**config.mk**
```make
export PLATFORM = ihp-sg13g2
export DESIGN_NAME = pin_entry_ctrl
export DESIGN_NICKNAME = d
export VERILOG_FILES = /design/src/rtl/pin_entry_ctrl.sv
export SDC_FILE = /design/constraint.sdc
export NUM_CORES = 1
export LEC_CHECK = 0
export ABC_AREA = 0
export BUFFER_PORTS_ARGS = -buffer_cell sg13g2_buf_2
export CAP_MARGIN = 20
export CORE_MARGIN = 24
export CORE_UTILIZATION = 48
export CTS_CLUSTER_SIZE = 8
export DETAILED_ROUTE_END_ITERATION = 6
export PLACE_DENSITY = 0.74
export SLEW_MARGIN = 5
export SYNTH_ARGS = -nofsm -noshare
export SYNTH_HDL_FRONTEND = slang
export SYNTH_SLANG_ARGS = --single-unit
```
**constraint.sdc**
```tcl
create_clock -name clk -period 3.3 [get_ports clk]
set_clock_uncertainty 0.1 [all_clocks]
set_input_delay 0.825 -clock clk [delete_from_list [all_inputs] [get_ports clk]]
set_output_delay 0.825 -clock clk [all_outputs]
set_load 0.01 [all_outputs]
```
**src/rtl/pin_entry_ctrl.sv**
```systemverilog
// pin_entry_ctrl: card/keypad front end that builds acc_num/pin for the authenticator and enforces retry lockout.
// Optional COLLECT idle timeout is compiled in when ENTRY_TIMEOUT_EN is defined.
module pin_entry_ctrl #(
    parameter int MAX_TRIES      = 3,
    parameter int TIMEOUT_CYCLES = 1000
) (
    input  logic        clk,
    input  logic        rst,
    input  logic        card_inserted,
    input  logic [3:0]  card_acc_num,
    input  logic        key_valid,
    input  logic [3:0]  key_code,
    input  logic        acc_found_stat,
    input  logic        acc_auth_stat,
    output logic [3:0]  acc_num,
    output logic [15:0] pin,
    output logic [2:0]  digit_count,
    output logic [1:0]  tries_left,
    output logic        auth_valid,
    output logic        auth_ok,
    output logic        card_locked,
    output logic        timed_out,
    output logic [2:0]  state
);

    typedef enum logic [2:0] {
        S_IDLE    = 3'd0,
        S_COLLECT = 3'd1,
        S_CHECK   = 3'd2,
        S_GRANTED = 3'd3,
        S_REJECT  = 3'd4,
        S_LOCKED  = 3'd5
    } state_t;

    localparam logic [3:0] KEY_CLEAR = 4'hA;
    localparam logic [3:0] KEY_ENTER = 4'hB;

    if (MAX_TRIES < 1 || MAX_TRIES > 3 || TIMEOUT_CYCLES < 1) begin : g_param_check
        $error("pin_entry_ctrl: MAX_TRIES must be 1..3 and TIMEOUT_CYCLES >= 1");
    end

    state_t      r_state, w_state;
    logic [3:0]  r_acc_num, w_acc_num;
    logic [15:0] r_pin, w_pin;
    logic [2:0]  r_digit_count, w_digit_count;
    logic [1:0]  r_tries_left, w_tries_left;
    logic        r_auth_valid, w_auth_valid;
    logic        r_auth_ok, w_auth_ok;
    logic        r_card_locked, w_card_locked;
    logic        w_clear_all;
    logic        w_is_digit;
    logic        w_to_set;

    assign w_is_digit = (key_code <= 4'd9);

`ifdef ENTRY_TIMEOUT_EN
    localparam int            TW    = (TIMEOUT_CYCLES > 1) ? $clog2(TIMEOUT_CYCLES) : 1;
    localparam logic [TW-1:0] TLAST = TW'(TIMEOUT_CYCLES - 1);

    logic [TW-1:0] r_timer, w_timer;
    logic          r_timed_out, w_timed_out;

    // Timer is zero outside COLLECT, so entering COLLECT always starts a fresh count.
    assign w_timer  = (r_state == S_COLLECT && !key_valid) ? r_timer + TW'(1) : '0;
    assign w_to_set = (r_state == S_COLLECT) && card_inserted && !key_valid && (r_timer == TLAST);

    always_comb begin
        w_timed_out = r_timed_out | w_to_set;
        if (w_clear_all) begin
            w_timed_out = 1'b0;
        end
    end

    always_ff @(posedge clk or posedge rst) begin
        if (rst) begin
            r_timer     <= '0;
            r_timed_out <= 1'b0;
        end else begin
            r_timer     <= w_timer;
            r_timed_out <= w_timed_out;
        end
    end

    assign timed_out = r_timed_out;
`else
    assign w_to_set  = 1'b0;
    assign timed_out = 1'b0;
`endif

    always_comb begin
        // NOTE: every signal gets its hold value first so no path through the case infers a latch.
        w_state       = r_state;
        w_acc_num     = r_acc_num;
        w_pin         = r_pin;
        w_digit_count = r_digit_count;
        w_tries_left  = r_tries_left;
        w_auth_valid  = 1'b0;
        w_auth_ok     = r_auth_ok;
        w_card_locked = r_card_locked;
        w_clear_all   = 1'b0;

        case (r_state)
            S_IDLE: begin
                if (card_inserted) begin
                    w_acc_num     = card_acc_num;
                    w_tries_left  = 2'(MAX_TRIES);
                    w_pin         = '0;
                    w_digit_count = '0;
                    w_state       = S_COLLECT;
                end
            end
            S_COLLECT: begin
                // Card removal outranks any key strobe in the same cycle.
                if (!card_inserted) begin
                    w_clear_all = 1'b1;
                end else if (key_valid) begin
                    if (w_is_digit) begin
                        if (r_digit_count < 3'd4) begin
                            w_pin         = {r_pin[11:0], key_code};
                            w_digit_count = r_digit_count + 3'd1;
                        end
                    end else if (key_code == KEY_CLEAR) begin
                        w_pin         = '0;
                        w_digit_count = '0;
                    end else if (key_code == KEY_ENTER && r_digit_count == 3'd4) begin
                        w_state = S_CHECK;
                    end
                end else if (w_to_set) begin
                    w_state = S_REJECT;
                end
            end
            S_CHECK: begin
                if (!card_inserted) begin
                    w_clear_all = 1'b1;
                end else begin
                    w_auth_valid = 1'b1;
                    if (acc_found_stat && acc_auth_stat) begin
                        w_state   = S_GRANTED;
                        w_auth_ok = 1'b1;
                    end else if (!acc_found_stat) begin
                        w_state = S_REJECT;
                    end else begin
                        w_tries_left = r_tries_left - 2'd1;
                        if (r_tries_left == 2'd1) begin
                            w_state       = S_LOCKED;
                            w_card_locked = 1'b1;
                        end else begin
                            w_state       = S_COLLECT;
                            w_pin         = '0;
                            w_digit_count = '0;
                        end
                    end
                end
            end
            S_GRANTED, S_REJECT: begin
                if (!card_inserted) begin
                    w_clear_all = 1'b1;
                end
            end
            S_LOCKED: begin
                // Card is retained: only rst leaves this state.
            end
            default: begin
                w_clear_all = 1'b1;
            end
        endcase

        if (w_clear_all) begin
            w_state       = S_IDLE;
            w_acc_num     = '0;
            w_pin         = '0;
            w_digit_count = '0;
            w_tries_left  = '0;
            w_auth_ok     = 1'b0;
            w_card_locked = 1'b0;
        end
    end

    // NOTE: async reset clears every register; all state here is control, none is memory.
    always_ff @(posedge clk or posedge rst) begin
        if (rst) begin
            r_state       <= S_IDLE;
            r_acc_num     <= '0;
            r_pin         <= '0;
            r_digit_count <= '0;
            r_tries_left  <= '0;
            r_auth_valid  <= 1'b0;
            r_auth_ok     <= 1'b0;
            r_card_locked <= 1'b0;
        end else begin
            // NOTE: non-blocking assignments so every register updates from pre-edge values.
            r_state       <= w_state;
            r_acc_num     <= w_acc_num;
            r_pin         <= w_pin;
            r_digit_count <= w_digit_count;
            r_tries_left  <= w_tries_left;
            r_auth_valid  <= w_auth_valid;
            r_auth_ok     <= w_auth_ok;
            r_card_locked <= w_card_locked;
        end
    end

    assign state       = r_state;
    assign acc_num     = r_acc_num;
    assign pin         = r_pin;
    assign digit_count = r_digit_count;
    assign tries_left  = r_tries_left;
    assign auth_valid  = r_auth_valid;
    assign auth_ok     = r_auth_ok;
    assign card_locked = r_card_locked;

endmodule

```
# Word-level counts from Yosys, hierarchy flattened
# Index checks and enable logic that the tools add are counted.
[totals]
word_cells = 112
regBits = 31
memories = 0
rom_bits = 0
out_inout_bits = 32
latchBits = 0
ramBits = 0
[op_classes]
n_mul = 0
bitwise = 0
add_sub_neg = 2
n_eq_ne = 22
n_reduce_logical = 19
div_mod_pow = 0
n_shift = 0
order_cmp = 2
n_mux = 59
[ops]
columns = ["op", "count"]
rows = [
  ["$mux W16", 11],
  ["$mux W3", 22],
  ["$pmux W16 S3", 1],
  ["$ne A3 B3 Y1 const B", 10],
  ["$pmux W3 S3", 2],
  ["$mux W1", 13],
  ["$mux W4", 3],
  ["$reduce_bool A2 Y1", 6],
  ["$mux W2", 5],
  ["$reduce_and A10 Y1", 1],
  ["$reduce_and A5 Y1", 2],
  ["$eq A3 B3 Y1 const B", 3],
  ["$eq A4 B4 Y1 const B", 2],
  ["$ne A4 B4 Y1 const B", 2],
  ["$reduce_and A8 Y1", 1],
  ["$eq A3 B2 Y1 const B", 2],
  ["$le A4 B4 Y1 const B", 1],
  ["$pmux W2 S2", 1],
  ["$reduce_bool A4 Y1", 1],
  ["$reduce_or A4 Y1", 1],
  ["$add A3 B1 Y3 const B", 1],
  ["$eq A3 B1 Y1 const B", 1],
  ["$logic_not A3 Y1", 1],
  ["$lt A3 B3 Y1 const B", 1],
  ["9 further kinds", 10],
]

# Longest topological paths before layout
# Gate-level depths: netlist of run 1.
[logic_depth]
ltp_word = 9
mapped_depth = 8

# Worst setup path after synthesis of run 1
# No wires, ideal clock.
[synth_timing]
path_type = "input port to flip-flop"
startpoint = "input port card_inserted"
endpoint = "register r_pin[0], in the netlist pin[0]"
arrival_ps = 1584
stages = 8
path_slack_ps = 1495
required_time_ps = 3078
cell_sequence = "buf_8 nand3b_1 a21oi_1 a221oi_1 and3_1 buf_8 buf_16 o21ai_1"
[synth_between]
elab_chain_cells = 4
[synth_lines]
columns = ["element", "line_no", "text"]
rows = [
  ["start: declaration", "9", "input logic card_inserted,"],
  ["$mux W1", "114, 133, 156", ""],
  ["$pmux W1 S2", "102", "case (r_state)"],
  ["$ne A4 B4 Y1 (no line) (tied with other cells)", "-", ""],
  ["$reduce_and A10 Y1 (no line)", "-", ""],
  ["end signal: assignment", "194", "r_pin <= w_pin;"],
  ["end: declaration", "44", "logic [15:0] r_pin, w_pin;"],
]
# Several ways; a longest one is shown, not always the timed one.
# A chain may end at the register's enable or synchronous reset.

# Worst setup path after layout of run 1
[layout_timing]
startpoint = "input port card_inserted"
endpoint = "register r_pin[11], in the netlist pin[11]"
# Same word-level chain as after synthesis.

==> results of run 1 <==
[cells by family (layout without fill, tap and decap cells)]
kind of cell | count (synthesis) | count (layout) | share of synthesized area, %
buffers and inverters | 37 | 97 | 10.4
AOI/OAI and AO/OA | 50 | 50 | 16.1
and+or+nand+nor | 72 | 72 | 22.3
DFF | 31 | 31 | 49.9
xor gates and xnor gates | 1 | 1 | 0.477
muxes | 1 | 1 | 0.596
other | 1 | 1 | 0.238
[final cells by class]
cell class / count / area, µm² / share of cell area (%)
Timing Repair Buffer: 61 / 523 / 14.8
Tie cell: 1 / 7.26 / 0.206
Inverter: 26 / 142 / 4.01
Sequential cell: 31 / 1520 / 43.0
Clock inverter: 1 / 5.44 / 0.154
Multi-Input combinational cell: 124 / 1200 / 34.1
Clock buffer: 9 / 131 / 3.70
[sequential cells by signal (all words and copies together) (netlist names)]
name         cells
state            3
acc_num          4
card_locked      1
auth_ok          1
pin             16
auth_valid       1
digit_count      3
tries_left       2
[routing by layer]
layer	track usage, %	share of wire (%)	routed length [µm]	vias to the layer above
Metal3	9.38	48	2950	12
Metal5	0	0	0	-
Metal4	0	0.98	60	0
Metal1	-	-	-	805
Metal2	13.8	51	3140	662
[worst max-delay path, cell delays in order]
cell      delay, ns
buf_2          0.09
buf_1          0.12
nand2b_2       0.07
nor2_2         0.05
a221oi_1       0.37
and3_1         0.25
buf_1          0.19
o21ai_1        0.08
[Yosys cell counts (all sizes together)]
cell | n | area [µm²]
nand4 | 4 | 43.5
nor4 | 3 | 32.7
inv | 26 | 142
and3 | 3 | 38.1
nor3 | 1 | 9.07
a21oi | 8 | 72.6
nand3b | 1 | 12.7
xnor2 | 1 | 14.5
a221oi | 2 | 29.0
nor2b | 6 | 61.7
and2 | 3 | 27.2
tielo | 1 | 7.26
or2 | 4 | 36.3
a21o | 4 | 50.8
o21ai | 29 | 263
nor2 | 9 | 72.6
nand2b | 5 | 56.2
dfrbpq | 31 | 1520
or3 | 1 | 12.7
a22oi | 7 | 75.9
nand2 | 8 | 58.1
buf | 11 | 174
mux2 | 1 | 18.1
nand3 | 24 | 218
[final timing paths]
path,start,to,depth (start not counted)
setup / recovery,card_inserted,pin[11],8
hold / removal,card_locked,card_locked,2
setup reg to reg,state[2],pin[11],8
hold reg to reg,card_locked,card_locked,2
max in group asynchronous,rst,pin[15],4
min in group asynchronous,rst,acc_num[1],2
[through the flow]
step | worst slack [ns] | power (mW) | util [%] | std cells
detailed placement | 1.06 | 0.619 | 56.7 | 243
CTS | 1.26 | 0.807 | 58.9 | 253
finish | 1.23 | 0.801 | 58.9 | 253
global route | 1.14 | 0.835 | 58.9 | 253
global placement | 1.13 | 0.618 | 56.7 | 243
floorplan | 1.49 | 0.593 | - | 193
[power by group through the flow]
stage	clock, mW	combinational (mW)	sequential (mW)
after floorplan	0	0.0496	0.544
after global placement	0	0.0747	0.543
after detailed placement	0	0.0760	0.543
after CTS	0.192	0.0762	0.538
after global routing	0.210	0.0855	0.540
final	0.187	0.0758	0.538
==> flow_summary.toml, run 1 <==
[global_routing]
grt_pass1_vias = 1570
grt_overflow = 0
antenna_found_initial = 0
grt_max_degree = 9
grt_use_total_pct = 5.68
grt_pass1_wl_um = 9980

[clocking]
cts-htree-levels = 3
cts_buffer_depth = 2
clkTransAtPathRegs_ns = 0.03
cts_tree = "done"
cts_resized = 0
clk_latency_ns = 0.22
cts_root_buf = "buf_4"
numClockSinks = 31
cts_buffers = 9
cts.hold.buffers_added = 0
postCtsSetupBuffers = 0

[timing]
finalCriticalPeriod_ns = 2.07
period_share_pct = 62.6
rsz0062_at_grt = "false"
slew_violations = 0
finalHoldViolCount = 0
relSlewSlack_pct = 83.1
drv_fanout = 0
hold_slack_ns = 0.182
setup_tns_ns = 0
max_freq_mhz = 484
setup-violations-final = 0
worst_pin_slew_ns = 0.423

[routing]
drc = 0
num_vias = 1479
drt-initial-drc-count = 111
wl_um = 6150
drtAntennaViolNets = 0
first_pass_iters = 4
wl_per_cell_um = 24.3
via_per_inst = 5.85

[power]
irDropWorstVdd_mv = 1.95
p_sw_share_pct = 17.7
p_int_mw = 0.659
p_leak_nw = 168
p_comb_share_pct = 9.5
p_seq_share_pct = 67.2
clockPowerShare_pct = 23.4
power-per-cell-area_mw_per_mm2 = 227
p_switching_mw = 0.142

[setup_path]
worst-endpoint-arrival_ns = 2.06
required_ns = 3.29
crit_path_max_fanout = 8
crit_path_end_kind = "flip-flop"
r2r_slack_ns = 1.43
start_kind = "primary input"
critPathKind = "primary input to flip-flop"

[floorplanning]
placementRows = 20
die_area_mm2 = 0.0163
nWellTaps = 0
coreArea_mm2 = 0.00599
start_util_pct = 50.8
die_x_um = 128
fp.dieH_um = 128
top_level_ports = 46

[placement]
dpl_cell_area_mm2 = 0.00339
io_buffers = 44
place.gp.congestion = 0.508
dp_hpwl_um = 4800

[synth]
synth_warnings = 1
syn_avg_cell_area_um2 = 15.8
syn_nets = 207
ys_seq_area_share_pct = 49.9
synth_seq_cells = 31
ys_types = 30
synth_area_mm2 = 0.00304
netlist_instances = 193

[cells_and_area]
fillers = 347
drive_gt1_share_pct = 23.3
stdcell_area_mm2 = 0.00353
final_common_cell = "buf_2"
syn_to_final_growth_pct = 15.9
antenna_cells = 0
final_cell_mix = "44 x buf_2, 31 x dfrbpq_1, 29 x o21ai_1"
nNetsFinal = 268

[run_status]
status = "complete, no violations"

[min_path]
hold_class = "flip-flop to flip-flop"

[flow_run]
cap_violations = 0
No activity file was read; power rests on OpenSTA's default activity.
==> run 2: changes to the inputs <==
clock period = 2 ns   (was 3.3 ns; I/O delays follow)
==> run 2 against run 1 <==
Effect of this change:
- total power rose by 64%
- largest cell class unchanged
- routed wire length shrank 2.4%
- core utilization up 0.18 points
- cell count grew 0.40%
- sequential share of layout area fell by 0.13 points
- clock power grew 59%
- die area stayed put
- setup slack got worse by 0.78 ns
- clock-buffer cell count unchanged
- first-iteration DRC count is 41% lower
- critical path type is now flip-flop to flip-flop
- design area is 0.31% higher
==> flow_summary.toml, run 2 (synthesized netlist as in run 1, its figures left out) <==
[run_status]
status = "complete, no violations"

[global_routing]
grt_max_degree = 9
grt_use_total_pct = 5.32
grt_overflow = 0
grt_pass1_vias = 1534
grt_pass1_wl_um = 9430
antenna_found_initial = 0

[setup_path]
critPathKind = "flip-flop to flip-flop"
start_kind = "flip-flop"
crit_chain = "buf_1 > nor2b_1 > nand3_1 > nor2_2 > buf_1 > nand3_1 > o21ai_1"
critPathMaxStageDelay_ns = 0.25
crit_path_end_kind = "flip-flop"
crit_path_max_fanout = 8
slowest_stage = "dfrbpq_1"
critical_path_buf_inv_count = 2
worst-endpoint-arrival_ns = 1.53
required_ns = 1.98
critPathTopFamily = "simple AND/OR/NAND/NOR gates"

[timing]
finalCriticalPeriod_ns = 1.55
rsz0062_at_grt = "false"
hold_slack_ns = 0.185
finalHoldViolCount = 0
slew_violations = 0
relSlewSlack_pct = 91.6
drv_fanout = 0
max_freq_mhz = 647
setup_tns_ns = 0
worst_pin_slew_ns = 0.211
period_share_pct = 77.3
setup-violations-final = 0

[power]
irDropWorstVdd_mv = 1.45
p_switching_mw = 0.221
power-per-cell-area_mw_per_mm2 = 370
p_leak_nw = 167
p_comb_share_pct = 9.6
p_int_mw = 1.09
clockPowerShare_pct = 22.6
p_sw_share_pct = 16.9
p_seq_share_pct = 67.7

[clocking]
postCtsSetupBuffers = 0
cts_tree = "done"
clkTransAtPathRegs_ns = 0.04
cts_root_buf = "buf_4"
cts_resized = 0
cts_buffers = 9
cts-htree-levels = 3
cts.hold.buffers_added = 0
numClockSinks = 31
cts_buffer_depth = 2
clk_latency_ns = 0.21

[floorplanning]
die_x_um = 128
nWellTaps = 0
start_util_pct = 50.8
placementRows = 20
coreArea_mm2 = 0.00599
fp.dieH_um = 128
top_level_ports = 46
die_area_mm2 = 0.0163

[routing]
first_pass_iters = 4
drt-initial-drc-count = 65
via_per_inst = 5.70
wl_per_cell_um = 23.6
drtAntennaViolNets = 0
num_vias = 1448
wl_um = 6000
drc = 0

[flow_run]
cap_violations = 0

[min_path]
hold_class = "flip-flop to flip-flop"

[cells_and_area]
fillers = 343
instances_no_fill = 254
syn_to_final_growth_pct = 16.3
stdcell_area_mm2 = 0.00354
antenna_cells = 0
nNetsFinal = 269
final_common_cell = "buf_2"
largest_reg_flops = 16
drive_gt1_share_pct = 24.0
final_cell_mix = "46 x buf_2, 31 x dfrbpq_1, 29 x o21ai_1"

[placement]
io_buffers = 44
dp_hpwl_um = 4840
dp_cells = 244
dpl_cell_area_mm2 = 0.00340
place.gp.congestion = 0.511
run 2: worst reg2reg max path: cells and delay by family, from the launching register on:
kind	cells	stage delay [ns]
AND/OR/NAND/NOR	4	0.63
buffers and inverters	2	0.37
flip-flops	1	0.25
AO/OA/AOI/OAI	1	0.06
run 2: through the flow:
stage / power [mW] / worst slack (ns) / utilization, %
after floorplan: 0.979 / 0.520 / -
after global routing: 1.36 / 0.294 / 59.1
after global placement: 1.02 / 0.307 / 56.8
final: 1.31 / 0.454 / 59.1
after detailed placement: 1.02 / 0.279 / 56.8
after CTS: 1.32 / 0.467 / 59.1
run 2: power groups by stage:
stage | clock (mW) | sequential, mW | combinational [mW]
after floorplan | 0 | 0.897 | 0.0818
after global placement | 0 | 0.896 | 0.124
after detailed placement | 0 | 0.896 | 0.126
after CTS | 0.302 | 0.888 | 0.126
after global routing | 0.328 | 0.890 | 0.141
final | 0.297 | 0.887 | 0.126
run 2: final timing paths:
| check | startpoint | end | slack [ns] | depth (start not counted) |
|---|---|---|---|---|
| hold reg to reg | card_locked | card_locked | 0.19 | 2 |
| setup / recovery | state[1] | pin[7] | 0.45 | 7 |
| min in group asynchronous | rst | acc_num[1] | 0.48 | 2 |
| hold / removal | card_locked | card_locked | 0.19 | 2 |
| setup reg to reg | state[1] | pin[7] | 0.45 | 7 |
| max in group asynchronous | rst | tries_left[1] | 0.90 | 4 |
run 2: metal layers:
| layer | up-vias | wire [µm] | GRT usage, % |
|---|---|---|---|
| Metal5 | - | 0 | 0 |
| Metal4 | 0 | 41 | 0 |
| Metal3 | 9 | 2860 | 9.27 |
| Metal2 | 635 | 3100 | 12.3 |
| Metal1 | 804 | - | - |
run 2: area by class of cell:
| cell class | instances | area (µm²) | area share, % |
|---|---|---|---|
| Sequential cell | 31 | 1520 | 42.9 |
| Multi-Input combinational cell | 124 | 1200 | 34.0 |
| Timing Repair Buffer | 62 | 533 | 15.1 |
| Inverter | 26 | 142 | 4.00 |
| Clock buffer | 9 | 131 | 3.69 |
| Tie cell | 1 | 7.26 | 0.205 |
| Clock inverter | 1 | 5.44 | 0.154 |
